--- src/rtl/mips_ctrl.sv ---
// MIPS-subset instruction decoder: one strobe per recognised mnemonic plus the
// SPECIAL class flag R. Purely combinational by default; defining the macro
// MIPS_CTRL_REG_EN registers every output (1-cycle latency, synchronous reset).
module mips_ctrl (
  input  logic        clk,
  input  logic        reset,
  input  logic [31:0] I,
  output logic        R,
  output logic        lb, lbu, lh, lhu, lw,
  output logic        sb, sh, sw,
  output logic        add, addu, sub, subu, slt, sltu,
  output logic        and_, or_, xor_, nor_,
  output logic        sll, srl, sra, sllv, srlv, srav,
  output logic        mult, multu, div, divu,
  output logic        mfhi, mflo, mthi, mtlo,
  output logic        addi, addiu, andi, ori, xori, lui, slti, sltiu,
  output logic        beq, bne, blez, bgtz, bltz, bgez,
  output logic        j, jal, jalr, jr,
  output logic        eret, mfc0, mtc0
);

  // Field order here must match the output concatenation at the bottom.
  typedef struct packed {
    logic r;
    logic lb, lbu, lh, lhu, lw;
    logic sb, sh, sw;
    logic add, addu, sub, subu, slt, sltu;
    logic and_, or_, xor_, nor_;
    logic sll, srl, sra, sllv, srlv, srav;
    logic mult, multu, div, divu;
    logic mfhi, mflo, mthi, mtlo;
    logic addi, addiu, andi, ori, xori, lui, slti, sltiu;
    logic beq, bne, blez, bgtz, bltz, bgez;
    logic j, jal, jalr, jr;
    logic eret, mfc0, mtc0;
  } dec_t;

  localparam logic [31:0] ERET_WORD = 32'h4200_0018;

  logic [5:0] op;
  logic [4:0] rs;
  logic [4:0] rt;
  logic [5:0] fn;
  dec_t       dec_p0;
  dec_t       dec_out;

  assign op = I[31:26];
  assign rs = I[25:21];
  assign rt = I[20:16];
  assign fn = I[5:0];

  // Stage p0: decode the instruction word into a one-hot strobe set.
  // Decode opcode classes first, then the sub-field (funct / rt / rs) inside each.
  always_comb begin
    dec_p0 = '0;
    case (op)
      6'h00: begin
        dec_p0.r = 1'b1;
        case (fn)
          6'h00: dec_p0.sll   = 1'b1;
          6'h02: dec_p0.srl   = 1'b1;
          6'h03: dec_p0.sra   = 1'b1;
          6'h04: dec_p0.sllv  = 1'b1;
          6'h06: dec_p0.srlv  = 1'b1;
          6'h07: dec_p0.srav  = 1'b1;
          6'h08: dec_p0.jr    = 1'b1;
          6'h09: dec_p0.jalr  = 1'b1;
          6'h10: dec_p0.mfhi  = 1'b1;
          6'h11: dec_p0.mthi  = 1'b1;
          6'h12: dec_p0.mflo  = 1'b1;
          6'h13: dec_p0.mtlo  = 1'b1;
          6'h18: dec_p0.mult  = 1'b1;
          6'h19: dec_p0.multu = 1'b1;
          6'h1A: dec_p0.div   = 1'b1;
          6'h1B: dec_p0.divu  = 1'b1;
          6'h20: dec_p0.add   = 1'b1;
          6'h21: dec_p0.addu  = 1'b1;
          6'h22: dec_p0.sub   = 1'b1;
          6'h23: dec_p0.subu  = 1'b1;
          6'h24: dec_p0.and_  = 1'b1;
          6'h25: dec_p0.or_   = 1'b1;
          6'h26: dec_p0.xor_  = 1'b1;
          6'h27: dec_p0.nor_  = 1'b1;
          6'h2A: dec_p0.slt   = 1'b1;
          6'h2B: dec_p0.sltu  = 1'b1;
          default: ;
        endcase
      end
      6'h01: begin
        // REGIMM: only rt=0/1 are implemented; the linking variants fall to RI.
        dec_p0.bltz = (rt == 5'h00);
        dec_p0.bgez = (rt == 5'h01);
      end
      6'h02: dec_p0.j     = 1'b1;
      6'h03: dec_p0.jal   = 1'b1;
      6'h04: dec_p0.beq   = 1'b1;
      6'h05: dec_p0.bne   = 1'b1;
      6'h06: dec_p0.blez  = 1'b1;
      6'h07: dec_p0.bgtz  = 1'b1;
      6'h08: dec_p0.addi  = 1'b1;
      6'h09: dec_p0.addiu = 1'b1;
      6'h0A: dec_p0.slti  = 1'b1;
      6'h0B: dec_p0.sltiu = 1'b1;
      6'h0C: dec_p0.andi  = 1'b1;
      6'h0D: dec_p0.ori   = 1'b1;
      6'h0E: dec_p0.xori  = 1'b1;
      6'h0F: dec_p0.lui   = 1'b1;
      6'h10: begin
        // eret is matched on the full word; its rs (0x10) never aliases mfc0/mtc0.
        dec_p0.mfc0 = (rs == 5'h00);
        dec_p0.mtc0 = (rs == 5'h04);
        dec_p0.eret = (I == ERET_WORD);
      end
      6'h20: dec_p0.lb    = 1'b1;
      6'h21: dec_p0.lh    = 1'b1;
      6'h23: dec_p0.lw    = 1'b1;
      6'h24: dec_p0.lbu   = 1'b1;
      6'h25: dec_p0.lhu   = 1'b1;
      6'h28: dec_p0.sb    = 1'b1;
      6'h29: dec_p0.sh    = 1'b1;
      6'h2B: dec_p0.sw    = 1'b1;
      default: ;
    endcase
  end

`ifdef MIPS_CTRL_REG_EN
  // Stage p1: registered strobes; power-up and reset both give all zeros.
  dec_t dec_p1 = '0;

  // Register the decode; reset wins over the incoming instruction.
  always_ff @(posedge clk) begin
    if (reset) dec_p1 <= '0;
    else       dec_p1 <= dec_p0;
  end

  assign dec_out = dec_p1;
`else
  // Combinational build: clock and reset are intentionally unconnected.
  logic unused_clk_reset;
  assign unused_clk_reset = clk ^ reset;
  assign dec_out = dec_p0;
`endif

  assign {R,
          lb, lbu, lh, lhu, lw,
          sb, sh, sw,
          add, addu, sub, subu, slt, sltu,
          and_, or_, xor_, nor_,
          sll, srl, sra, sllv, srlv, srav,
          mult, multu, div, divu,
          mfhi, mflo, mthi, mtlo,
          addi, addiu, andi, ori, xori, lui, slti, sltiu,
          beq, bne, blez, bgtz, bltz, bgez,
          j, jal, jalr, jr,
          eret, mfc0, mtc0} = dec_out;

endmodule

--- config.mk ---
export PLATFORM = ihp-sg13g2
export DESIGN_NAME = mips_ctrl
export DESIGN_NICKNAME = d
export VERILOG_FILES = /design/src/rtl/mips_ctrl.sv
export SDC_FILE = /design/constraint.sdc
export NUM_CORES = 1
export LEC_CHECK = 0
export BUFFER_PORTS_ARGS = -buffer_cell sg13g2_buf_2
export CAP_MARGIN = 20
export CORE_AREA = 20 20 83 86
export DETAILED_ROUTE_END_ITERATION = 10
export DIE_AREA = 0 0 103 106
export PLACE_DENSITY = 0.71
export SYNTH_ARGS = -nofsm -noshare
export SYNTH_HDL_FRONTEND = slang
export SYNTH_SLANG_ARGS = --single-unit
--- constraint.sdc ---
create_clock -name vclk -period 1
set_input_delay 0.05 -clock vclk [all_inputs]
set_output_delay 0.05 -clock vclk [all_outputs]
set_load 0.005 [all_outputs]
-- Yosys cells after proc, flatten, opt, wreduce, memory -nomap -nowiden
Index checks and enable logic that the tools add are counted.
- bits in registers: 0
- input port bits: 34
- output and inout bits: 54
- word-level logic and storage cells: 109
- equal/unequal tests: 52
- multiplexer cells: 53
- reduce and logical (&&, ||, !) cells: 4
- operators with widths (kind ; number):
    6-bit == test (second input constant) ; 18
    6-bit by 4-bit == test with 1-bit output (second input constant) ; 10
    6-bit by 5-bit == test with 1-bit output (second input constant) ; 9
    1-bit 2-to-1 mux ; 49
    6-bit by 3-bit == test with 1-bit output (second input constant) ; 7
    32-bit by 31-bit == test with 1-bit output (second input constant) ; 1
    6-bit by 2-bit == test with 1-bit output (second input constant) ; 4
    24-bit 2-to-1 mux ; 1
    6-bit zero test ; 2
    5-bit zero test ; 2
    6-bit by 1-bit == test with 1-bit output (second input constant) ; 1
    5-bit by 1-bit == test with 1-bit output (second input constant) ; 1
    5-bit by 3-bit == test with 1-bit output (second input constant) ; 1
    2-bit 2-to-1 mux ; 2
    3-bit 2-to-1 mux ; 1

-- Logic depth before layout (Yosys ltp)
Gate-level depths: netlist of run 1.
- depth in word-level cells: 3
- mapped depth: 5
- gate-level depth less buffers: 3

-- Worst setup path before layout of run 1
Ideal clock, no wire load.
- kind: input to output
- start: input I[28]
- end: output jalr
- arrival time: 0.627 ns
- required time: 0.950 ns
- slack: 0.323 ns
- stages: 4
- buffers on the path: 1
- cell sequence: or4_1 -> or4_1 -> buf_4 -> nor3_1
- cells in the longest elaborated chain, start to end: 2
- ends and longest elaborated chain (what ; line ; source):
    start: declaration ; 7 ; input logic [31:0] I,
    6-bit zero test ; 56 ; case (op)
    2-bit 2-to-1 mux ; 56 ;
    end: declaration ; 18 ; output logic j, jal, jalr, jr,
Every way passes these cells.

-- Worst setup path after layout of run 1
- start: input I[28]
- end: output jr
- cells in the longest elaborated chain, start to end: 2
- ends and longest elaborated chain (what ; line):
    6-bit zero test ; 56
    2-bit 2-to-1 mux ; 56
    end: declaration ; 18
Every way passes these cells.

==> metrics, run 1 <==
status completed; maximum vdd drop 0.000650 V; largest net degree at the start of global routing 9; Critical Path End Type output pin; Top pwr grp combinational logic; die height 106 um; DRT Pass-1 Iters 4; Setup Crit Path Kind in -> out; WL/cell 24.3 um; diode count 0; vias in the first global route 999; Final Core Density 0.476; global-route wire length before repair 6980 um; register cell area after layout 0 um2; Syn Inst Count 108; P_sw 0.0693 mW; Tightest Pin Transition 0.247 ns; Initial Utilization 0.265; sequential fraction of the synthesis area 0; layout cell share with drive strength beyond 1 0.470; synth unique cells 17; GPL Wtd Cong 0.613; Ports 88; min cycle time layout 0.902 ns; Startpoint Class input pin; Final Cycle Share 0.902; input/output buffers 86; initial drt markers 42; Pins Over Slew Limit 0; RSZ-0062 raised after global routing false; Leak 126 nW; routed vias 996; Worst setup endpoint jr; nets 234; worst setup path startpoint I[28]; Comb pwr share 0.999; setup_tns 0 ns; Mean Syn Cell Area 9.27 um2; number of core rows 16; Power Density 71.0 nW/um2; fmax 1110 MHz; Die Span X 103 um; wire length on Metal4 57 um; total power 0.128 mW; number of max-cap violations 0; hold slack 0.278 ns; Ys Warns 0; Core Area 3770 um2; Critical Path AT 0.85 ns; Via density 5.03; clk_buf instances 0; Seq group 0 mW; Max transition margin 0.902; final hold vios 0; gr ovfl total 0; drt total wl 4820 um; Final ANT Viol Nets 0; area grow syn2layout 79.3%; max-fanout violation count 0; cts hold-fix bufs 0; peak fanout along the critical path 8; worst hold path class in -> out; Final setup viols 0; wl on Metal2 3060 um; Reg power frac 0; antenna violations before repair 0; switching share of power 0.544; Mapped Area 1000 um2; commonest non-fill, non-tap cell in the layout buf_2; P_int 0.0581 mW; most frequent cells in the layout buf_2 (87), nor2_1 (40), nor3_1 (11); HPWL after DPL 4370 um; gr usage total 0.0577; Metal3 wire length 1700 um; P_comb 0.127 mW; DRC 0; Seq cells 0; die area 10,900 um2; Tap Cells 0; CP required 0.95 ns; Synthesized Nets 142
cells in the mapped netlist:
library cell  instances  area share
and4_1                2       0.029
buf_1                 2       0.014
buf_2                 1      0.0091
buf_4                 3       0.043
inv_1                 3       0.016
nand2_1               9       0.065
nand2b_1              8       0.072
nand3_1               4       0.036
nand3b_1              1       0.013
nand4_1               3       0.033
nor2_1               40        0.29
nor2b_1               5       0.045
nor3_1               11        0.10
nor4_1                8       0.087
nor4_2                5        0.11
or2_1                 1      0.0091
or4_1                 2       0.029
kinds of logic after synthesis:
logic type	after synthesis	share of synthesized area
simple gates	99	0.917
buf+inv	9	0.0833
routing by layer:
| metal | vias up | share of wire | GRT usage |
|---|---|---|---|
| Metal2 | 434 | 0.64 | 0.170 |
| Metal5 | - | 0 | 0 |
| Metal3 | 10 | 0.35 | 0.0757 |
| Metal1 | 552 | - | - |
| Metal4 | 0 | 0.012 | 0 |
worst max-delay path, stage by stage:
cell	delay (ns)
buf_2	0.08
or4_1	0.22
or4_1	0.19
buf_4	0.10
nor4_2	0.09
buf_2	0.11
metrics by stage:
stage          cells  area (um2)  worst slack [ns]
3_3_place_gp     197        1780            0.0634
5_1_grt          198        1800           0.00155
4_1_cts          197        1780            0.0390
2_1_floorplan    108        1000             0.323
3_5_place_dp     197        1780            0.0449
6_report         198        1800            0.0982
worst min path at each step:
stage	startpoint	slack, ns	depth (start not counted)	end
floorplan	I[3]	0.12	1	addu
global placement	I[25]	0.28	3	mfc0
detailed placement	I[25]	0.28	3	mfc0
CTS	I[25]	0.28	3	mfc0
global route	I[25]	0.29	3	mfc0
finish	I[25]	0.28	3	mfc0
power by group through the flow:
stage,combinational (mW),sequential (mW),clock [mW]
after floorplan,0.0545,0,0
after CTS,0.126,0,0
after global routing,0.140,0,0
after global placement,0.125,0,0
after detailed placement,0.126,0,0
cell type report:
type	count	area (um2)
Timing Repair Buffer	96	862
Fill cell	276	1980
Multi-Input combinational cell	99	918
Inverter	3	16.3
timing repair:
action                                 CTS  global route
setup buffers                            0             1
setup endpoints to repair                0             8
resized for setup                        0             1
endpoints found under the hold margin    0             0
Power figures use the tool's default switching activity.
==> run 2, diff against run 1 <==
==> config.mk (replaced) <==
export PLATFORM = ihp-sg13g2
export DESIGN_NAME = mips_ctrl
export DESIGN_NICKNAME = d
export VERILOG_FILES = /design/src/rtl/mips_ctrl.sv
export SDC_FILE = /design/constraint.sdc
export NUM_CORES = 1
export LEC_CHECK = 0
export CAP_MARGIN = 20
export CORE_AREA = 20 20 83 86
export DETAILED_ROUTE_END_ITERATION = 10
export DIE_AREA = 0 0 103 106
export DONT_BUFFER_PORTS = 1
export SYNTH_ARGS = -nofsm -noshare
export SYNTH_HDL_FRONTEND = slang
export SYNTH_SLANG_ARGS = --single-unit
==> run 2 against run 1 <==
Utilization is 22 points lower. Combinational power is 53% lower. Via count is 26% lower. Sequential share of layout area stayed put. Critical path type unchanged.
==> metrics, run 2 (synthesized netlist as in run 1, its figures left out) <==
status completed; P_int 0.0211 mW; Design Area, Final 978 um2; Initial Utilization 0.265; initial drt markers 29; HPWL after DPL 3680 um; Worst Path Buf+Inv 1; area grow syn2layout -2.36%; Top pwr grp combinational logic; CP top delay family simple AND/OR/NAND/NOR gates; gr usage total 0.0476; Worst Hold End and_; vias in the first global route 702; Metal3 wire length 1530 um; Worst path slowest cell nand4_1; dpl cells 107; Setup Crit Path Kind in -> out; global-route wire length before repair 5590 um; wire length on Metal4 46 um; Startpoint Class input pin; Via density 6.86; number of core rows 16; Placement Cell Area 978 um2; min cycle time layout 0.831 ns; antenna violations before repair 0; Leak 170 nW; worst hold path class in -> out; maximum vdd drop 0.000300 V; Final Core Density 0.259; Fillers 290; DRT Pass-1 Iters 4; most frequent cells in the layout nor2_1 (40), nor3_1 (11), nand2_1 (9); Critical Path End Type output pin; P_comb 0.0595 mW; RSZ-0062 raised after global routing false; nets 143; Die Span X 103 um; max-fanout violation count 0; die area 10,900 um2; DRC 0; routed vias 734; WL/cell 38.0 um; final hold vios 0; commonest non-fill, non-tap cell in the layout nor2_1; Power Density 61.0 nW/um2; wl on Metal2 2480 um; Final Cycle Share 0.831; diode count 0; Ports 88; GPL Wtd Cong 0.628; Reg power frac 0; P_sw 0.0383 mW; fmax 1200 MHz; layout cell share with drive strength beyond 1 0.0561; PostCTS Resize Cnt 0; CP max stage delay 0.25 ns; clk_buf instances 0; die height 106 um; Seq group 0 mW; Non-Filler Instances 107; Final ANT Viol Nets 0; cts hold-fix bufs 0; Final setup viols 0; largest net degree at the start of global routing 10; Pins Over Slew Limit 0; Core Area 3770 um2; worst hold start I[1]; gr ovfl total 0; Comb pwr share 0.997; worst path cell trace nor4_2, nand4_1, buf_4, nor3_1; multi-input logic area 918 um2; number of max-cap violations 0; setup_tns 0 ns; peak fanout along the critical path 8; CP required 0.95 ns; Tightest Pin Transition 0.246 ns; total power 0.0596 mW; Tap Cells 0; Seq cells 0; Hold Crit Depth 1; worst setup path startpoint I[28]; register cell area after layout 0 um2; Setup Buffers After CTS 0; Max transition margin 0.902; Critical Path AT 0.78 ns; input/output buffers 0; drt total wl 4060 um; switching share of power 0.643
## run 2: how the worst max path moves through the flow
stage          slack (ns)  cells after the start   end
2_1_floorplan        0.32                      4  jalr
6_report             0.17                      4  sltu
5_1_grt              0.08                      5  mult
3_5_place_dp         0.15                      4   slt
4_1_cts              0.14                      4   slt
3_3_place_gp         0.15                      4   slt
## run 2: through the flow
stage	hold WS (ns)	setup WS [ns]
after floorplan	0.124	0.323
after global placement	0.134	0.152
after detailed placement	0.133	0.145
after CTS	0.133	0.143
after global routing	0.135	0.0786
final	0.130	0.169
## run 2: per-layer routing
layer,GRT usage,share of wire,vias up
Metal1,-,-,369
Metal2,0.137,0.61,355
Metal4,0,0.011,0
Metal5,0,0,-
Metal3,0.0642,0.38,10
## run 2: final cells by class
class                           instances  share of cell area
Inverter                                3              0.0167
Timing Repair Buffer                    5              0.0445
Multi-Input combinational cell         99               0.939
## run 2: power by group through the flow
stage / clock network, mW / registers (mW) / logic (mW)
after global routing: 0 / 0 / 0.0656
after CTS: 0 / 0 / 0.0587
after detailed placement: 0 / 0 / 0.0586
after global placement: 0 / 0 / 0.0584
after floorplan: 0 / 0 / 0.0545
==> run 3, diff against run 2 <==
--- a/config.mk
+++ b/config.mk
@@ -5,6 +5,7 @@
 export SDC_FILE = /design/constraint.sdc
 export NUM_CORES = 1
 export LEC_CHECK = 0
+export ABC_AREA = 1
 export CAP_MARGIN = 20
 export CORE_AREA = 20 20 83 86
 export DETAILED_ROUTE_END_ITERATION = 10
==> constraint.sdc (replaced) <==
create_clock -name vclk -period 0.8
set_input_delay 0.04 -clock vclk [all_inputs]
set_output_delay 0.04 -clock vclk [all_outputs]
set_load 0.005 [all_outputs]
==> run 3 against run 2 <==
Total power rose by 39%. First-iteration DRC count increased by 28%. Sequential share of layout area is the same. Largest cell class unchanged. Highest routed layer unchanged.
==> metrics, run 3 <==
Final Cycle Share 0.867; die height 106 um; DRC 0; fmax 1440 MHz; largest net degree at the start of global routing 9; P_sw 0.0514 mW; Via density 5.72; number of core rows 16; Max transition margin 0.929; Area contributors post-synth nor2_1 (44%), nand2_1 (13%), nand2b_1 (7.3%), nor3_1 (7.3%), nand3_1 (5.4%); Critical Path AT 0.65 ns; switching share of power 0.620; total power 0.0829 mW; drt total wl 3930 um; max-fanout violation count 0; worst hold path class in -> out; synth unique cells 14; Leak 166 nW; RSZ-0062 raised after global routing false; Initial Utilization 0.265; register cell area after layout 0 um2; Commonest cells post-synth nor2_1 (61), nand2_1 (18), inv_1 (9); final hold vios 0; vias in the first global route 718; Critical Path End Type output pin; clk_buf instances 0; Core Area 3770 um2; Comb pwr share 0.998; most frequent cells in the layout nor2_1 (61), nand2_1 (18), inv_1 (9); DRT Pass-1 Iters 4; initial drt markers 37; cell taking the most area after synthesis nor2_1; Ys Warns 0; Syn Inst Count 126; gr ovfl total 0; dpl ws 0.0767 ns; layout cell share with drive strength beyond 1 0.0620; Mapped Area 1000 um2; nets 165; PostCTS Resize Cnt 0; Setup Crit Path Kind in -> out; HPWL after DPL 3730 um; Tap Cells 0; routed vias 738; Hold Crit Depth 1; global-route wire length before repair 5410 um; setup_tns 0 ns; wl on Metal2 1940 um; antenna violations before repair 0; Top pwr grp combinational logic; commonest non-fill, non-tap cell in the layout nor2_1; cts hold-fix bufs 0; number of max-cap violations 0; Final ANT Viol Nets 0; multi-input logic area 943 um2; P_int 0.0314 mW; Synthesized Nets 160; wire length on Metal4 14 um; diode count 0; min cycle time layout 0.694 ns; CP required 0.76 ns; input/output buffers 0; Fillers 299; sequential fraction of the synthesis area 0; Seq cells 0; gr usage total 0.0461; most frequent cell after synthesis nor2_1; P_comb 0.0827 mW; Synth top area share 0.443; Pins Over Slew Limit 0; Seq group 0 mW; peak fanout along the critical path 7; dpl cells 129; status completed; Metal3 wire length 1970 um; GPL Wtd Cong 0.618; die area 10,900 um2; Setup Buffers After CTS 0; Die Span X 103 um; Ports 88; Reg power frac 0; Mean Syn Cell Area 7.93 um2; Power Density 81.1 nW/um2; Startpoint Class input pin; WL/cell 30.4 um; Worst Slack Setup Final 0.106 ns; Tightest Pin Transition 0.179 ns; area grow syn2layout 2.18%; maximum vdd drop 0.000409 V; Non-Filler Instances 129; Final setup viols 0
-- run 3: metal layers --
layer | share of wire | track usage
Metal3 | 0.50 | 0.0793
Metal4 | 0.0036 | 0
Metal5 | 0 | 0
Metal2 | 0.49 | 0.109
-- run 3: final cells by class --
| class | count | share of cell area |
|---|---|---|
| multi-input cells | 116 | 0.924 |
| repair buffers | 3 | 0.0213 |
| inverters | 10 | 0.0551 |
-- run 3: per-stage QoR --
| stage | utilization | hold slack (ns) | area (um2) |
|---|---|---|---|
| floorplan | - | 0.105 | 1000 |
| global placement | 0.271 | 0.115 | 1020 |
| detailed placement | 0.271 | 0.118 | 1020 |
| CTS | 0.271 | 0.118 | 1020 |
| global route | 0.271 | 0.122 | 1020 |
| finish | 0.271 | 0.117 | 1020 |
-- run 3: final timing paths --
check,start,endpoint,slack [ns]
worst max-delay path,I[26],and_,0.11
worst min-delay path,I[26],slti,0.12
-- run 3: kinds of logic (layout without fill, tap and decap cells) --
logic type	after synthesis	after routing	share of synthesized area
and+or+nand+nor	116	116	0.944
buffers and inverters	10	13	0.0563
-- run 3: critical path, stage by stage --
cell      delay (ns)
nor2_2          0.07
inv_2           0.08
nor2_2          0.13
nand3b_1        0.19
nor2_1          0.14
-- run 3: power groups by stage --
stage / registers (mW) / clock network [mW] / logic, mW
floorplan: 0 / 0 / 0.0671
global placement: 0 / 0 / 0.0818
detailed placement: 0 / 0 / 0.0832
CTS: 0 / 0 / 0.0833
global route: 0 / 0 / 0.0931
